`config.mk`:
```
export PLATFORM = asap7
export DESIGN_NAME = uart_rx_fifo
export DESIGN_NICKNAME = d
export VERILOG_FILES = /design/src/rtl/uart_pkg.sv /design/src/rtl/sync_fifo.sv /design/src/rtl/uart_rx_fifo.sv
export SDC_FILE = /design/constraint.sdc
export NUM_CORES = 1
export LEC_CHECK = 0
export ABC_AREA = 1
export BUFFER_PORTS_ARGS = -buffer_cell BUFx2_ASAP7_75t_R
export CELL_PAD_IN_SITES_DETAIL_PLACEMENT = 1
export CELL_PAD_IN_SITES_GLOBAL_PLACEMENT = 1
export CORE_ASPECT_RATIO = 2
export CORE_MARGIN = 1
export CORE_UTILIZATION = 35
export CORNER = BC
export DETAILED_ROUTE_END_ITERATION = 12
export GPL_TIMING_DRIVEN = 0
export PLACE_DENSITY_LB_ADDON = 0.1
export SETUP_SLACK_MARGIN = 10.0
export SLEW_MARGIN = 5
export SYNTH_ARGS = -nofsm -noshare
export SYNTH_HDL_FRONTEND = slang
export SYNTH_SLANG_ARGS = --single-unit
```
`constraint.sdc`:
```
# times in ps, capacitances in fF
create_clock -name clk -period 260 [get_ports clk]
set_input_delay 26 -clock clk [delete_from_list [all_inputs] [get_ports clk]]
set_output_delay 26 -clock clk [all_outputs]
set_load 0.5 [all_outputs]
```
`src/rtl/uart_pkg.sv`:
```
// ---------------------------------------------------------------------------
// uart_pkg
// Shared definitions for the UART receive path: the receiver FSM state
// encoding, the frame data width, and the helper that turns a clock
// frequency and line rate into the number of system clocks per bit.
// No ports.
// ---------------------------------------------------------------------------
package uart_pkg;

    typedef enum logic [1:0] {
        IDLE  = 2'd0,
        START = 2'd1,
        DATA  = 2'd2,
        STOP  = 2'd3
    } uart_rx_state_t;

    localparam int DATA_BITS = 8;

    // Integer division is intentional: the receiver counts whole clocks per
    // bit, so any fractional remainder shows up as baud-rate error.
    function automatic int calc_clks_per_bit(input int clk_freq, input int baud_rate);
        return clk_freq / baud_rate;
    endfunction

endpackage

```
`src/rtl/sync_fifo.sv`:
```
// ---------------------------------------------------------------------------
// sync_fifo
// Single-clock first-word-fall-through FIFO. The head entry is always
// visible on rd_data (0 when empty); a pop shows the next entry on the
// same edge.
// Ports:
//   clk, reset      - clock, asynchronous active-low reset
//   wr_en, wr_data  - push request and data; accepted when not full or
//                     when a pop happens in the same cycle
//   rd_en           - pop request, ignored when empty
//   rd_data         - head entry, 0 when empty
//   empty, full     - occupancy flags
//   count           - current occupancy
// ---------------------------------------------------------------------------
module sync_fifo #(
    parameter int WIDTH = 8,
    parameter int DEPTH = 16
) (
    input  logic                       clk,
    input  logic                       reset,
    input  logic                       wr_en,
    input  logic [WIDTH-1:0]           wr_data,
    input  logic                       rd_en,
    output logic [WIDTH-1:0]           rd_data,
    output logic                       empty,
    output logic                       full,
    output logic [$clog2(DEPTH):0]     count
);

    localparam int AW = $clog2(DEPTH);
    localparam int CW = AW + 1;

    logic [WIDTH-1:0] mem [DEPTH];
    logic [AW-1:0]    wr_ptr;
    logic [AW-1:0]    rd_ptr;
    logic             do_write;
    logic             do_read;

    // A write into a full FIFO is still accepted when the head leaves in
    // the same cycle; a read of an empty FIFO never happens, so a
    // simultaneous push/pop on empty only pushes.
    always_comb begin
        do_read  = rd_en && !empty;
        do_write = wr_en && (!full || rd_en);
    end

    // Storage is deliberately not reset; only the pointers define validity.
    always_ff @(posedge clk) begin
        if (do_write) begin
            mem[wr_ptr] <= wr_data;
        end
    end

    // Pointers wrap naturally at DEPTH because DEPTH is a power of two;
    // count moves only when exactly one of push/pop happens.
    always_ff @(posedge clk or negedge reset) begin
        if (!reset) begin
            wr_ptr <= '0;
            rd_ptr <= '0;
            count  <= '0;
        end else begin
            if (do_write) begin
                wr_ptr <= wr_ptr + AW'(1);
            end
            if (do_read) begin
                rd_ptr <= rd_ptr + AW'(1);
            end
            case ({do_write, do_read})
                2'b10:   count <= count + CW'(1);
                2'b01:   count <= count - CW'(1);
                default: count <= count;
            endcase
        end
    end

    // Flags and head data are decoded from the registered count/pointers,
    // so they change on the same edge as the push or pop that caused them.
    always_comb begin
        empty   = (count == '0);
        full    = (count == CW'(DEPTH));
        rd_data = empty ? '0 : mem[rd_ptr];
    end

endmodule

```
`src/rtl/uart_rx_fifo.sv`:
```
// ---------------------------------------------------------------------------
// uart_rx_fifo
// Buffered 8N1 UART receiver. rx is synchronised, deframed with mid-bit
// sampling and good bytes are pushed into a FWFT FIFO read by the host.
// Ports:
//   clk, reset   - system clock, asynchronous active-low reset
//   rx           - asynchronous serial input, idle high
//   rd_en        - pop request (ignored when empty)
//   clr_err      - pulse clearing frame_err and overrun
//   rd_data      - FIFO head byte, 0 when empty
//   empty, full  - FIFO occupancy flags
//   count        - FIFO occupancy
//   frame_err    - sticky, a stop bit was sampled low
//   overrun      - sticky, a good byte was dropped because the FIFO was full
//   busy         - receiver FSM is not idle
// ---------------------------------------------------------------------------
module uart_rx_fifo
    import uart_pkg::*;
#(
    parameter int CLK_FREQ   = 50_000_000,
    parameter int BAUD_RATE  = 1_000_000,
    parameter int FIFO_DEPTH = 16
) (
    input  logic                          clk,
    input  logic                          reset,
    input  logic                          rx,
    input  logic                          rd_en,
    input  logic                          clr_err,
    output logic [7:0]                    rd_data,
    output logic                          empty,
    output logic                          full,
    output logic [$clog2(FIFO_DEPTH):0]   count,
    output logic                          frame_err,
    output logic                          overrun,
    output logic                          busy
);

    localparam int CLKS_PER_BIT = calc_clks_per_bit(CLK_FREQ, BAUD_RATE);
    localparam int CNT_W        = $clog2(CLKS_PER_BIT);
    localparam int IDX_W        = $clog2(DATA_BITS);

    localparam logic [CNT_W-1:0] HALF_LAST = CNT_W'(CLKS_PER_BIT / 2 - 1);
    localparam logic [CNT_W-1:0] BIT_LAST  = CNT_W'(CLKS_PER_BIT - 1);
    localparam logic [IDX_W-1:0] IDX_LAST  = IDX_W'(DATA_BITS - 1);

    logic                 rx_meta;
    logic                 rx_sync;
    uart_rx_state_t       state;
    uart_rx_state_t       state_next;
    logic [CNT_W-1:0]     bit_cnt;
    logic [CNT_W-1:0]     bit_cnt_next;
    logic [IDX_W-1:0]     bit_idx;
    logic [IDX_W-1:0]     bit_idx_next;
    logic [7:0]           shift_reg;
    logic [7:0]           shift_next;
    logic                 push;
    logic                 set_frame;
    logic                 set_overrun;
    logic                 can_accept;

    // Two-flop synchronizer; both stages reset high so reset release never
    // looks like a start bit.
    always_ff @(posedge clk or negedge reset) begin
        if (!reset) begin
            rx_meta <= 1'b1;
            rx_sync <= 1'b1;
        end else begin
            rx_meta <= rx;
            rx_sync <= rx_meta;
        end
    end

    // Receiver state register: state, clock-per-bit counter, bit index and
    // the partially assembled byte. Reset discards any frame in progress.
    always_ff @(posedge clk or negedge reset) begin
        if (!reset) begin
            state     <= IDLE;
            bit_cnt   <= '0;
            bit_idx   <= '0;
            shift_reg <= '0;
        end else begin
            state     <= state_next;
            bit_cnt   <= bit_cnt_next;
            bit_idx   <= bit_idx_next;
            shift_reg <= shift_next;
        end
    end

    // A pop in the same cycle frees a slot even when full, so the byte can
    // still be pushed.
    always_comb begin
        can_accept = !full || (rd_en && !empty);
    end

    // Deframing: the start bit is confirmed half a bit in, which lines every
    // later sample up with the middle of its bit. The stop bit is judged at
    // its middle and the FSM goes idle right there, leaving the second half
    // of the stop bit as margin for catching the next start edge.
    always_comb begin
        state_next   = state;
        bit_cnt_next = bit_cnt;
        bit_idx_next = bit_idx;
        shift_next   = shift_reg;
        push         = 1'b0;
        set_frame    = 1'b0;
        set_overrun  = 1'b0;
        unique case (state)
            IDLE: begin
                if (!rx_sync) begin
                    state_next   = START;
                    bit_cnt_next = '0;
                end
            end
            START: begin
                if (bit_cnt == HALF_LAST) begin
                    bit_cnt_next = '0;
                    bit_idx_next = '0;
                    state_next   = rx_sync ? IDLE : DATA;
                end else begin
                    bit_cnt_next = bit_cnt + CNT_W'(1);
                end
            end
            DATA: begin
                if (bit_cnt == BIT_LAST) begin
                    bit_cnt_next = '0;
                    shift_next   = {rx_sync, shift_reg[7:1]};
                    if (bit_idx == IDX_LAST) begin
                        state_next = STOP;
                    end else begin
                        bit_idx_next = bit_idx + IDX_W'(1);
                    end
                end else begin
                    bit_cnt_next = bit_cnt + CNT_W'(1);
                end
            end
            STOP: begin
                if (bit_cnt == BIT_LAST) begin
                    bit_cnt_next = '0;
                    state_next   = IDLE;
                    if (rx_sync) begin
                        if (can_accept) begin
                            push = 1'b1;
                        end else begin
                            set_overrun = 1'b1;
                        end
                    end else begin
                        set_frame = 1'b1;
                    end
                end else begin
                    bit_cnt_next = bit_cnt + CNT_W'(1);
                end
            end
            default: begin
                state_next = IDLE;
            end
        endcase
    end

    // Sticky error flags: a new event in the same cycle as clr_err wins so
    // an error is never silently lost.
    always_ff @(posedge clk or negedge reset) begin
        if (!reset) begin
            frame_err <= 1'b0;
            overrun   <= 1'b0;
        end else begin
            if (set_frame) begin
                frame_err <= 1'b1;
            end else if (clr_err) begin
                frame_err <= 1'b0;
            end
            if (set_overrun) begin
                overrun <= 1'b1;
            end else if (clr_err) begin
                overrun <= 1'b0;
            end
        end
    end

    // Busy follows the registered state, so it rises the cycle after the
    // FSM leaves IDLE and drops the cycle after the stop-bit sample.
    always_comb begin
        busy = (state != IDLE);
    end

    sync_fifo #(
        .WIDTH (DATA_BITS),
        .DEPTH (FIFO_DEPTH)
    ) u_fifo (
        .clk     (clk),
        .reset   (reset),
        .wr_en   (push),
        .wr_data (shift_reg),
        .rd_en   (rd_en),
        .rd_data (rd_data),
        .empty   (empty),
        .full    (full),
        .count   (count)
    );

endmodule

```
==> summary.md, run 1 <==
| Metric | Value |
|---|---|
| NetSw | `1.29 mW` |
| Chip Width | `15.5 microns` |
| Max_cap viols | `0` |
| Critical path, cell by cell | `BUFx6f > BUFx12f > AO21x1 > AO21x1 > AO21x1 > AO21x1 > AOI21x1 > BUFx3` |
| P_int | `2.79 mW` |
| Clk pwr share | `37.0%` |
| Hold Fails Final Rpt | `0` |
| Initial Utilization | `35.5%` |
| Final Cycle Share | `107%` |
| Startpoint Class | `register` |
| Static Leak | `94.7 nW` |
| Crit path buf inv count | `3` |
| Worst setup path category | `register to output port` |
| Share of layout cells above drive strength 1 | `20.5%` |
| Nets | `1143` |
| CP endpoint kind | `output port` |
| Die area | `450 sq um` |
| FILL cells | `2278` |
| Worst path slowest cell | `DFFASRHQNx1` |
| Avg Cell Area, Syn | `0.126 sq um` |
| Vias per cell | `6.38` |
| CTS sink cnt | `164` |
| Launch point of the worst reg-to-reg path | `u_fifo.count[1]$_DFFE_PN0P_` |
| Top Ports | `23` |
| Final setup TNS | `-129 ps` |
| FMAX | `3.60 GHz` |
| Worst r2r path cells | `12` |
| Drt wl/cell | `2.41 microns` |
| Core area | `359 sq um` |
| GPL Wtd Cong | `0.583` |
| Arrival time at the worst endpoint | `252 ps` |
| Rows | `99` |
| Port Buffers | `22` |
| Fin Hold WS | `3.61 ps` |
| Worst path depth | `8` |
| Combinational share of power | `37.8%` |
| Total track usage | `8.98%` |
| CP required | `234 ps` |
| CP max stage delay | `48 ps` |
| Most common cell after layout, fill and taps aside | `AO21x1` |
| Post-synthesis adder-cell area fraction | `0.160%` |
| Post-synthesis simple-gate area fraction | `19.4%` |
| Synth warn | `1` |
| Sequential element share of the synthesized area | `39.9%` |
| Final antenna-violating net count | `0` |
| Final Util | `42.3%` |
| # DRC | `0` |
| Number of synthesized register bits | `164` |
| Post-synth cell types | `32` |
| Clock latency on the worst-skew pair | `61 ps` |
| Largest net degree at the start of global routing | `29` |
| H-tree Lvls | `4` |
| Largest family of logic cells by synthesized area | `compound AO/OA/AOI/OAI gates` |
| CTS buffer count | `17` |
| Bufs on Longest Clock Path | `2` |
| Clk slew on worst S/H paths | `11 ps` |
| Seq pwr share | `25.2%` |
| Root buf cell | `BUFx8` |
| Syn Inst Count | `1013` |
| Layout area overhead | `19.2%` |
| Detailed placer's ending HPWL | `2460 microns` |
| Worst hold path class | `input pin to asynchronous set/reset pin` |
| Most frequent cell on the critical path | `AO21x1` |
| WL M2 | `1130 microns` |
| Drt first-iter violations | `138` |
| Post-synthesis compound-gate area fraction | `29.7%` |
| Power per Cell Area | `26800 nW/um^2` |
| M4 Wirelength | `87 microns` |
| FF-to-FF setup slack | `16 ps` |
| Final min period | `278 ps` |
| Failing checks | `negative setup slack` |
| CTS tree | `done` |
| Final WS setup | `-17.6 ps` |
| Max transition margin | `64.5%` |
| Routed vias | `8595` |
| GRT overflow | `0` |
| Worst-path maximum fanout | `8` |
| Setup-failing EPs final | `8` |
| Wirelength, routed | `3240 microns` |
| Worst R2R End | `u_fifo.count[4]$_DFFE_PN0P_` |
| RSZ-0062 raised after global routing | `true` |
| Pre-CTS setup slack | `-24.0 ps` |
| Global-route wire length before repair | `4850 microns` |
| VDD IR-drop max | `0.00864 V` |
| Pwr Total | `4.08 mW` |
| Drt pass-1 iters | `3` |
| Max FFs per register | `128` |
| Vias in the first global route | `8112` |
| Clk_skew | `5.38 ps` |
| M3 routed WL | `1980 microns` |
| Crit path max-delay family | `compound AO/OA/AOI/OAI gates` |
| Antenna Cells | `0` |
| Commonest cells after routing, fill and taps aside | `AO21x1, OAI21x1, INVx1` |
| Switching Fraction | `31.7%` |
| DIE HEIGHT | `29.0 microns` |
| XOR/XNOR Fraction of Synth Area | `1.63%` |
| Outcome | `finished with violations` |
| Max-slew violations | `0` |
| Slew @ Worst Pin | `113 ps` |
| Post-Syn Area | `128 sq um` |
synthesized netlist by cell type (all sizes together):
master       n  area share [%]
OR3          1           0.069
NAND2      127             9.1
NOR2        76             5.5
AND3         4            0.27
AND2         9            0.62
OR4          7            0.56
FA           1            0.16
DFFASRHQN   36              11
OAI21      153              14
AO32         2            0.18
TIEHI        1           0.034
AOI211       1            0.14
AO21       178              12
BUF         74             4.3
XOR2        13             1.6
OA21         7            0.56
OR2          5            0.34
INV        139             4.8
OAI22        2            0.23
NAND3       19             2.4
NOR3         3            0.48
AOI21       26             2.4
AND4         1           0.080
DFFHQN     128              29
what timing repair did:
| action | in CTS | in global routing |
|---|---|---|
| gates resized for setup | 56 | 7 |
| gates cloned | 2 | 0 |
| hold buffers | 11 | 0 |
| pin swaps | 31 | 13 |
| endpoints found under the hold margin | 37 | 0 |
| setup buffers | 28 | 8 |
| endpoints found under the setup margin | 106 | 37 |
per-layer routing:
| metal | global-route usage, % | share of wire, % | vias up |
|---|---|---|---|
| M7 | 0 | 0 | - |
| M2 | 16.7 | 35 | 4924 |
| M4 | 1.44 | 2.7 | 31 |
| M3 | 22.7 | 61 | 176 |
| M6 | 0 | 0 | 0 |
| M1 | - | - | 3464 |
| M5 | 1.82 | 1.6 | 0 |
worst max path at each step:
stage	endpoint	slack (ps)	from
global placement	u_fifo.mem[10][6]$_DFFE_PP_	-21	bit_cnt[1]$_DFFE_PN0P_
CTS	rd_data[1]	-20	u_fifo.rd_ptr[0]$_DFFE_PN0P_
detailed placement	u_fifo.mem[10][7]$_DFFE_PP_	-24	bit_cnt[1]$_DFFE_PN0P_
finish	rd_data[2]	-18	u_fifo.rd_ptr[0]$_DFFE_PN0P_
floorplan	u_fifo.mem[9][6]$_DFFE_PP_	10	bit_cnt[1]$_DFFE_PN0P_
global route	rd_data[4]	-25	u_fifo.rd_ptr[0]$_DFFE_PN0P_
layout make-up:
cell class / count / area, sq um / share of cell area [%]
buffer: 73 / 6.66 / 4.38
clock buffer: 28 / 9.39 / 6.17
clock inverter: 4 / 0.277 / 0.182
inverter: 139 / 6.21 / 4.08
multi-input combinational: 635 / 65.2 / 42.9
sequential: 164 / 51.0 / 33.5
tap: 198 / 5.77 / 3.80
tie: 36 / 1.57 / 1.04
timing repair buffer: 71 / 6.04 / 3.97
kinds of logic (layout without fill, tap and decap cells):
family                     Yosys count  after routing
AOI/OAI and AO/OA                  369            369
xor gates and xnor gates            13             13
DFF                                164            164
buffers and inverters              213            315
and+or+nand+nor                    252            252
other                                1             36
adders and majority gates            1              1
worst min-delay path: stages:
cell,delay (ps)
BUFx2,10
BUFx2,11
BUFx2,37
power by group through the flow:
stage / clock network [mW] / logic [mW] / registers [mW]
after floorplan: 0 / 1.09 / 1.06
after global placement: 0 / 1.36 / 1.07
after detailed placement: 0 / 1.36 / 1.07
after CTS: 1.53 / 1.53 / 1.03
after global routing: 1.55 / 1.61 / 1.03
final: 1.51 / 1.54 / 1.03
stage by stage:
step | instance area (sq um) | std cells
final | 152 | 1348
after global routing | 152 | 1348
after CTS | 151 | 1341
after detailed placement | 137 | 1268
after global placement | 137 | 1268
after floorplan | 129 | 1048
Power figures use the tool's default switching activity.
==> run 2, diff against run 1 <==
CTS_BUF_LIST = BUFx4_ASAP7_75t_R BUFx8_ASAP7_75t_R BUFx16f_ASAP7_75t_R   (was default)
SYNTH_HIERARCHICAL = 1   (was default)
SYNTH_MINIMUM_KEEP_SIZE = 0   (was default)
clock period = 263 ps   (was 260 ps; I/O delays follow)
==> summary.md, run 2 <==
| Metric | Value |
|---|---|
| Outcome | `finished with violations` |
| Failing checks | `negative setup slack` |
| Startpoint Class | `register` |
| Clk_skew | `7.12 ps (+1.73 ps)` |
| VDD IR-drop max | `0.00657 V (-24%)` |
| Core area | `351 sq um (-2.2%)` |
| Vias per cell | `6.36 (-0.30%)` |
| P_int | `2.61 mW (-6.4%)` |
| Wirelength, routed | `3430 microns (+5.6%)` |
| Global-route wire length before repair | `5060 microns (+4.4%)` |
| CTS buffer count | `17 (unchanged)` |
| Clk slew on worst S/H paths | `11 ps (about the same)` |
| Static Leak | `119 nW (+26%)` |
| Layout area overhead | `29.7%` |
| DIE HEIGHT | `28.7 microns (-1.0%)` |
| Top cells by area, synth | `DFFHQNx1, NAND2x1, DFFASRHQNx1` |
| Rows | `98 (-1.0%)` |
| FMAX | `3.41 GHz` |
| Avg Cell Area, Syn | `0.133 sq um (+5.6%)` |
| Post-Syn Area | `125 sq um (-2.2%)` |
| Drt pass-1 iters | `3 (unchanged)` |
| CP required | `310 ps (+76 ps)` |
| Syn Inst Count | `938 (-7.4%)` |
| Chip Width | `15.4 microns (-0.95%)` |
| Detailed placer's ending HPWL | `2450 microns (-0.47%)` |
| Total track usage | `9.87% (+0.88 points)` |
| Final Util | `46.1% (+3.8 points)` |
| Post-synth top flop | `DFFHQNx1` |
| Synth warn | `33 (+32)` |
| Drt first-iter violations | `99 (-28%)` |
| Max_cap viols | `0 (unchanged)` |
| Clk pwr share | `27.2% (-9.8 points)` |
| Most common cell after layout, fill and taps aside | `DFFHQNx1` |
| Root buf cell | `BUFx8` |
| RSZ-0062 raised after global routing | `true` |
| Largest net degree at the start of global routing | `37 (+28%)` |
| # DRC | `0 (unchanged)` |
| Slew @ Worst Pin | `165 ps (+52.0 ps)` |
| Power per Cell Area | `25900 nW/um^2 (-3.6%)` |
| Max transition margin | `48.3% (-16 points)` |
| NetSw | `1.58 mW (+22%)` |
| GRT overflow | `0 (unchanged)` |
| Launch point of the worst reg-to-reg path | `u_fifo/count[1]$_DFFE_PN0P_` |
| Dpl cells | `1190 (-6.2%)` |
| Hold Fails Final Rpt | `0 (unchanged)` |
| Post-synth cell types | `33 (+3.1%)` |
| Top cell type's share of synthesized area | `29.9% (+0.65 points)` |
| Switching Fraction | `37.7% (+6.0 points)` |
| Combinational share of power | `49.1% (+11 points)` |
| Post-synth top cells | `NAND2x1, DFFHQNx1, AO21x1, OA21x2, INVx1` |
| Clock latency on the worst-skew pair | `62 ps (+2 ps)` |
| Antenna Cells | `0 (unchanged)` |
| Seq pwr share | `23.7% (-1.5 points)` |
| Arrival time at the worst endpoint | `340 ps (+89 ps)` |
| Routed vias | `8436 (-1.8%)` |
| Die area | `441 sq um (-2.0%)` |
| Commonest cells after routing, fill and taps aside | `DFFHQNx1, NAND2x1, OA21x2` |
| Pwr Total | `4.19 mW (+2.6%)` |
| Nets | `1126 (-1.5%)` |
| Initial Utilization | `35.5% (about the same)` |
| Non-filler instance count after layout | `1327 (-1.6%)` |
| Post-synth top area cell | `DFFHQNx1` |
| Final WS setup | `-30.4 ps (-12.8 ps)` |
| Worst hold path class | `input pin to asynchronous set/reset pin` |
| Bufs on Longest Clock Path | `2 (unchanged)` |
| Most common cell in the netlist | `NAND2x1` |
| GPL Wtd Cong | `0.569 (-2.4%)` |
| Worst-path maximum fanout | `3 (-5)` |
| Worst setup path category | `register to register` |
| Top Ports | `23 (unchanged)` |
| Vias in the first global route | `8415 (+3.7%)` |
| FF-to-FF setup slack | `-30 ps (-47 ps)` |
| Max FFs per register | `128 (unchanged)` |
| Max-slew violations | `0 (unchanged)` |
| Fin Hold WS | `5.01 ps (+1.40 ps)` |
| Worst R2R End | `u_fifo/count[3]$_DFFE_PN0P_` |
| Port Buffers | `22 (unchanged)` |
| Sequential element share of the synthesized area | `40.8% (+0.89 points)` |
| Final min period | `293 ps` |
| CP endpoint kind | `register` |
| Worst r2r path cells | `15 (+3)` |
| Share of layout cells above drive strength 1 | `42.4% (+22 points)` |
| CTS sink cnt | `164 (unchanged)` |
| Final Cycle Share | `112%` |
| Setup-failing EPs final | `143 (+135)` |
| CTS tree | `done` |
| Drt wl/cell | `2.58 microns (+7.3%)` |
| H-tree Lvls | `4 (unchanged)` |
| Number of synthesized register bits | `164 (unchanged)` |
| Ys async rst share | `22.0% (unchanged)` |
| Final antenna-violating net count | `0 (unchanged)` |
-- run 2: cell types whose count changed after synthesis, sizes merged, moves of 7 or more --
cell   before  now
OR4         7    0
AOI21      26   47
AO21      178  110
OA21        7   97
BUF        74   60
OAI21     153   64
NAND2     127  190
INV       139   83
NOR2       76   67
-- run 2: final cells by class --
type | count | area (sq um)
inverters | 83 | 3.95
clock inverters | 8 | 0.583
flip-flops and latches | 164 | 51.0
multi-input cells | 629 | 70.2
well taps | 196 | 5.72
clock buffers | 23 | 6.50
plain buffers | 60 | 9.14
fillers | 2207 | 190
repair inverters | 1 | 0.117
tie cells | 36 | 1.57
repair buffers | 127 | 13.1
-- run 2: per-layer routing --
| metal | routed length [microns] | up-vias | share of wire (%) | GRT usage, % |
|---|---|---|---|---|
| M1 | - | 3344 | - | - |
| M7 | 0 | - | 0 | 0 |
| M5 | 72 | 0 | 2.1 | 2.24 |
| M2 | 1140 | 4905 | 33 | 17.6 |
| M4 | 71 | 38 | 2.1 | 1.61 |
| M3 | 2150 | 149 | 63 | 25.2 |
| M6 | 0 | 0 | 0 | 0 |
-- run 2: repair_timing --
action                                  4_1_cts  5_1_grt
pin swaps                                    31       25
endpoints found under the hold margin        35        3
gates resized for setup                     150       59
setup buffers                                65       16
hold buffers                                  8        1
cloned                                       19        0
endpoints found under the setup margin      145      144
-- run 2: worst max-delay path, stage by stage (launching register included) --
cell	delay [ps]
DFFASRHQNx1	49
NAND2x2	16
BUFx3	18
NOR3x2	13
OAI21x1	10
AND4x2	30
INVx3	9
NAND2x2	11
INVx3	9
FAx1	16
INVx1	16
FAx1	22
INVx1	14
XOR2x2	27
OAI21x1	7
NAND2x1	11
-- run 2: kinds of logic (layout without fill, tap and decap cells) --
logic type	count (synthesis)	after routing	synth area share, %
XOR/XNOR	15	15	1.93
AND/OR/NAND/NOR	288	288	22.3
other	2	36	0.0701
AO/OA/AOI/OAI	324	324	26.8
flip-flops	164	164	40.8
adder cells (fa/ha/maj)	2	2	0.327
buffers and inverters	143	302	7.73
-- run 2: how the worst max path moves through the flow --
stage / slack (ps) / to / start
2_1_floorplan: -63 / u_fifo/count[3]$_DFFE_PN0P_ / u_fifo/count[0]$_DFFE_PN0P_
3_3_place_gp: -89 / u_fifo/count[3]$_DFFE_PN0P_ / u_fifo/count[0]$_DFFE_PN0P_
3_5_place_dp: -90 / u_fifo/count[3]$_DFFE_PN0P_ / u_fifo/count[0]$_DFFE_PN0P_
4_1_cts: -32 / u_fifo/count[3]$_DFFE_PN0P_ / u_fifo/count[0]$_DFFE_PN0P_
5_1_grt: -42 / u_fifo/count[3]$_DFFE_PN0P_ / u_fifo/count[1]$_DFFE_PN0P_
6_report: -30 / u_fifo/count[3]$_DFFE_PN0P_ / u_fifo/count[1]$_DFFE_PN0P_
-- run 2: power groups by stage --
stage / sequential (mW) / clock, mW / combinational (mW)
floorplan: 1.02 / 0 / 1.38
global placement: 1.03 / 0 / 1.72
detailed placement: 1.03 / 0 / 1.72
CTS: 0.992 / 1.15 / 2.05
global route: 0.994 / 1.18 / 2.14
finish: 0.991 / 1.14 / 2.06
-- run 2: metrics by stage --
stage | worst slack, ps | cell area (sq um) | TNS (ps)
6_report | -30.4 | 162 | -2305
4_1_cts | -32.0 | 158 | -1201
3_5_place_dp | -90.2 | 136 | -6645
3_3_place_gp | -88.9 | 136 | -6575
2_1_floorplan | -62.8 | 129 | -2382
5_1_grt | -42.4 | 162 | -3729
==> run 3, diff against run 2 <==
ABC_AREA = default   (was 1)
MAX_ROUTING_LAYER = M5   (was default)
==> summary.md, run 3 <==
| Metric | Value |
|---|---|
| Global-route wire length before repair | `4550 microns (-10%)` |
| Core area | `325 sq um (-7.6%)` |
| Most common cell after layout, fill and taps aside | `AO21x1` |
| Ys async rst share | `22.0% (unchanged)` |
| Worst-path maximum fanout | `4 (+1)` |
| Most frequent cell on the critical path | `NAND2x1` |
| GRT overflow | `0 (unchanged)` |
| Antenna Cells | `0 (unchanged)` |
| Rows | `94 (-4.1%)` |
| Die area | `412 sq um (-6.5%)` |
| Root buf cell | `BUFx8` |
| Drt wl/cell | `2.51 microns (-2.8%)` |
| Initial Utilization | `35.6% (+0.14 points)` |
| Detailed placer's ending HPWL | `2160 microns (-12%)` |
| Max transition margin | `60.0% (+12 points)` |
| Crit. Startpoint | `u_fifo/count[2]$_DFFE_PN0P_` |
| Number of synthesized register bits | `164 (unchanged)` |
| Bufs on Longest Clock Path | `2 (unchanged)` |
| P_int | `2.21 mW (-15%)` |
| Max_cap viols | `0 (unchanged)` |
| Avg Cell Area, Syn | `0.137 sq um (+2.9%)` |
| Combinational share of power | `35.1% (-14 points)` |
| Clk pwr share | `34.1% (+6.9 points)` |
| Sequential element share of the synthesized area | `44.0% (+3.2 points)` |
| Hold Fails Final Rpt | `0 (unchanged)` |
| Switching Fraction | `31.2% (-6.5 points)` |
| Total track usage | `12.0% (+2.2 points)` |
| CTS buffer count | `17 (unchanged)` |
| Seq pwr share | `30.8% (+7.1 points)` |
| Worst path slowest cell | `DFFASRHQNx1` |
| Critical path, cell by cell | `AND4x2 > AND2x4 > OAI21x1 > NAND2x1 > OR3x1 > INVx2 > BUFx6f > OR3x2 > INVx3 > FAx1 > INVx1 > FAx1 > INVx1 > NAND2x1 > AO21x1 > AO21x1 > NAND2x1` |
| GPL Wtd Cong | `0.582 (+2.4%)` |
| Routed vias | `7970 (-5.5%)` |
| Fin Hold WS | `0.934 ps (-4.08 ps)` |
| RSZ-0062 raised after global routing | `true` |
| Post-Syn Area | `116 sq um (-7.2%)` |
| # DRC | `0 (unchanged)` |
| Vias per cell | `6.52 (+2.5%)` |
| DIE HEIGHT | `27.7 microns (-3.4%)` |
| Worst hold path class | `input pin to asynchronous set/reset pin` |
| CP required | `310 ps (about the same)` |
| Post-synth top area cell | `DFFHQNx1` |
| Top cells by area, synth | `DFFHQNx1, AO21x1, DFFASRHQNx1` |
| Vias in the first global route | `7704 (-8.4%)` |
| Post-synth top flop | `DFFHQNx1` |
| Failing checks | `negative setup slack` |
| CP endpoint kind | `register` |
| M3 routed WL | `1930 microns (-10%)` |
| NetSw | `1.00 mW (-36%)` |
| Port Buffers | `22 (unchanged)` |
| Most common cell in the netlist | `AO21x1` |
| H-tree Lvls | `4 (unchanged)` |
| VDD IR-drop max | `0.00684 V (+4.0%)` |
| Slew @ Worst Pin | `128 ps (-37.6 ps)` |
| CP max stage delay | `44 ps (-5 ps)` |
| Clk_skew | `5.18 ps (-1.94 ps)` |
| Outcome | `finished with violations` |
| FMAX | `3.11 GHz (-8.7%)` |
| Clk slew on worst S/H paths | `10 ps (about the same)` |
| Commonest cells after routing, fill and taps aside | `AO21x1, DFFHQNx1, NOR2x2` |
| Syn Inst Count | `846 (-9.8%)` |
| CTS sink cnt | `164 (unchanged)` |
| Post-synth top cells | `AO21x1, NOR2x1, DFFHQNx1, AND2x2, INVx1` |
| Clock latency on the worst-skew pair | `60 ps (-2 ps)` |
| Final WS setup | `-58.5 ps (-28.1 ps)` |
| Wirelength, routed | `3070 microns (-10%)` |
| Arrival time at the worst endpoint | `369 ps (+28 ps)` |
| Worst setup path category | `register to register` |
| Layout area overhead | `33.7%` |
| Nets | `1029 (-8.6%)` |
| Top cell type's share of synthesized area | `32.2% (+2.3 points)` |
| Setup-failing EPs final | `135 (-5.6%)` |
| CTS tree | `done` |
| Max-slew violations | `0 (unchanged)` |
| Largest net degree at the start of global routing | `31 (-16%)` |
| M4 Wirelength | `72 microns (+1.4%)` |
| Drt first-iter violations | `114 (+15%)` |
| Startpoint Class | `register` |
| Static Leak | `120 nW (+0.63%)` |
| Share of layout cells above drive strength 1 | `48.1% (+5.7 points)` |
| Top Ports | `23 (unchanged)` |
| Chip Width | `14.9 microns (-3.2%)` |
| Post-synth cell types | `40 (+21%)` |
| Launch point of the worst reg-to-reg path | `u_fifo/count[2]$_DFFE_PN0P_` |
| Final antenna-violating net count | `0 (unchanged)` |
| Final Cycle Share | `122% (+11 points)` |
| Crit path max-delay family | `simple AND/OR/NAND/NOR gates` |
| Synth warn | `33 (unchanged)` |
| Power per Cell Area | `20800 nW/um^2 (-20%)` |
| Drt pass-1 iters | `3 (unchanged)` |
| Crit path buf inv count | `5 (unchanged)` |
| Max FFs per register | `128 (unchanged)` |
| WL M2 | `1030 microns (-8.9%)` |
| Final min period | `321 ps (+28.1 ps)` |
| Pwr Total | `3.22 mW (-23%)` |
## run 3: worst min-delay path, cell delays in order
cell	delay, ps
BUFx2	10
BUFx2	11
BUFx2	37
## run 3: logic make-up (layout without fill, tap and decap cells)
group	count (synthesis)	in the layout	share of synthesized area (%)
xor+xnor	11	11	1.54
fa+ha+maj	2	2	0.353
flops	164	164	44.0
compound gates	265	265	23.1
other cells	2	36	0.0755
buf+inv	109	264	7.89
simple gates	293	293	23.0
## run 3: cell type report
cell class / count / area [sq um]
fillers: 2003 / 170
flip-flops and latches: 164 / 51.0
plain buffers: 67 / 10.4
inverters: 42 / 1.98
well taps: 188 / 5.48
multi-input cells: 571 / 62.5
clock buffers: 22 / 6.18
repair buffers: 123 / 15.0
clock inverters: 10 / 0.671
tie cells: 36 / 1.57
## run 3: final timing paths
check | end | slack [ps] | depth (start not counted)
min reg2reg | rx_sync$_DFF_PN1_ | 29 | 1
min | bit_cnt[4]$_DFFE_PN0P_ | 0.9 | 3
min in group clk | frame_err$_DFFE_PN0P_ | 8 | 5
max | u_fifo/count[3]$_DFFE_PN0P_ | -58 | 17
max reg2reg | u_fifo/count[3]$_DFFE_PN0P_ | -58 | 17
max in group asynchronous | rx_meta$_DFF_PN1_ | 197 | 3
## run 3: repair_timing
action,CTS,global route
setup endpoints to repair,142,144
gates resized for setup,162,81
pin swaps,39,21
setup buffers,55,18
cloned,18,0
endpoints found under the hold margin,38,0
hold buffers,12,0
## run 3: metrics by stage
step | setup TNS (ps) | cells | utilization, % | setup WS, ps | instance area [sq um]
after floorplan | -514 | 880 | - | -66.4 | 119
after global placement | -3366 | 1090 | 38.8 | -90.3 | 126
after detailed placement | -3387 | 1090 | 38.8 | -90.8 | 126
after CTS | -3645 | 1207 | 45.8 | -59.9 | 149
after global routing | -4331 | 1223 | 47.7 | -72.4 | 155
final | -3396 | 1223 | 47.7 | -58.5 | 155
## run 3: metal layers
layer  part of all wire [%]  up-vias  global-route usage [%]
M6                        0        0                       -
M3                       63      157                    24.0
M1                        -     3152                       -
M2                       34     4638                    16.3
M7                        0        -                       -
M4                      2.3       23                    1.59
M5                      1.2        0                    1.80
## run 3: power groups by stage
| stage | Sequential, mW | Combinational [mW] | Clock (mW) |
|---|---|---|---|
| after floorplan | 1.02 | 0.653 | 0 |
| after global placement | 1.03 | 0.870 | 0 |
| after detailed placement | 1.03 | 0.871 | 0 |
| after CTS | 0.991 | 1.11 | 1.12 |
| after global routing | 0.992 | 1.18 | 1.14 |
| final | 0.990 | 1.13 | 1.10 |
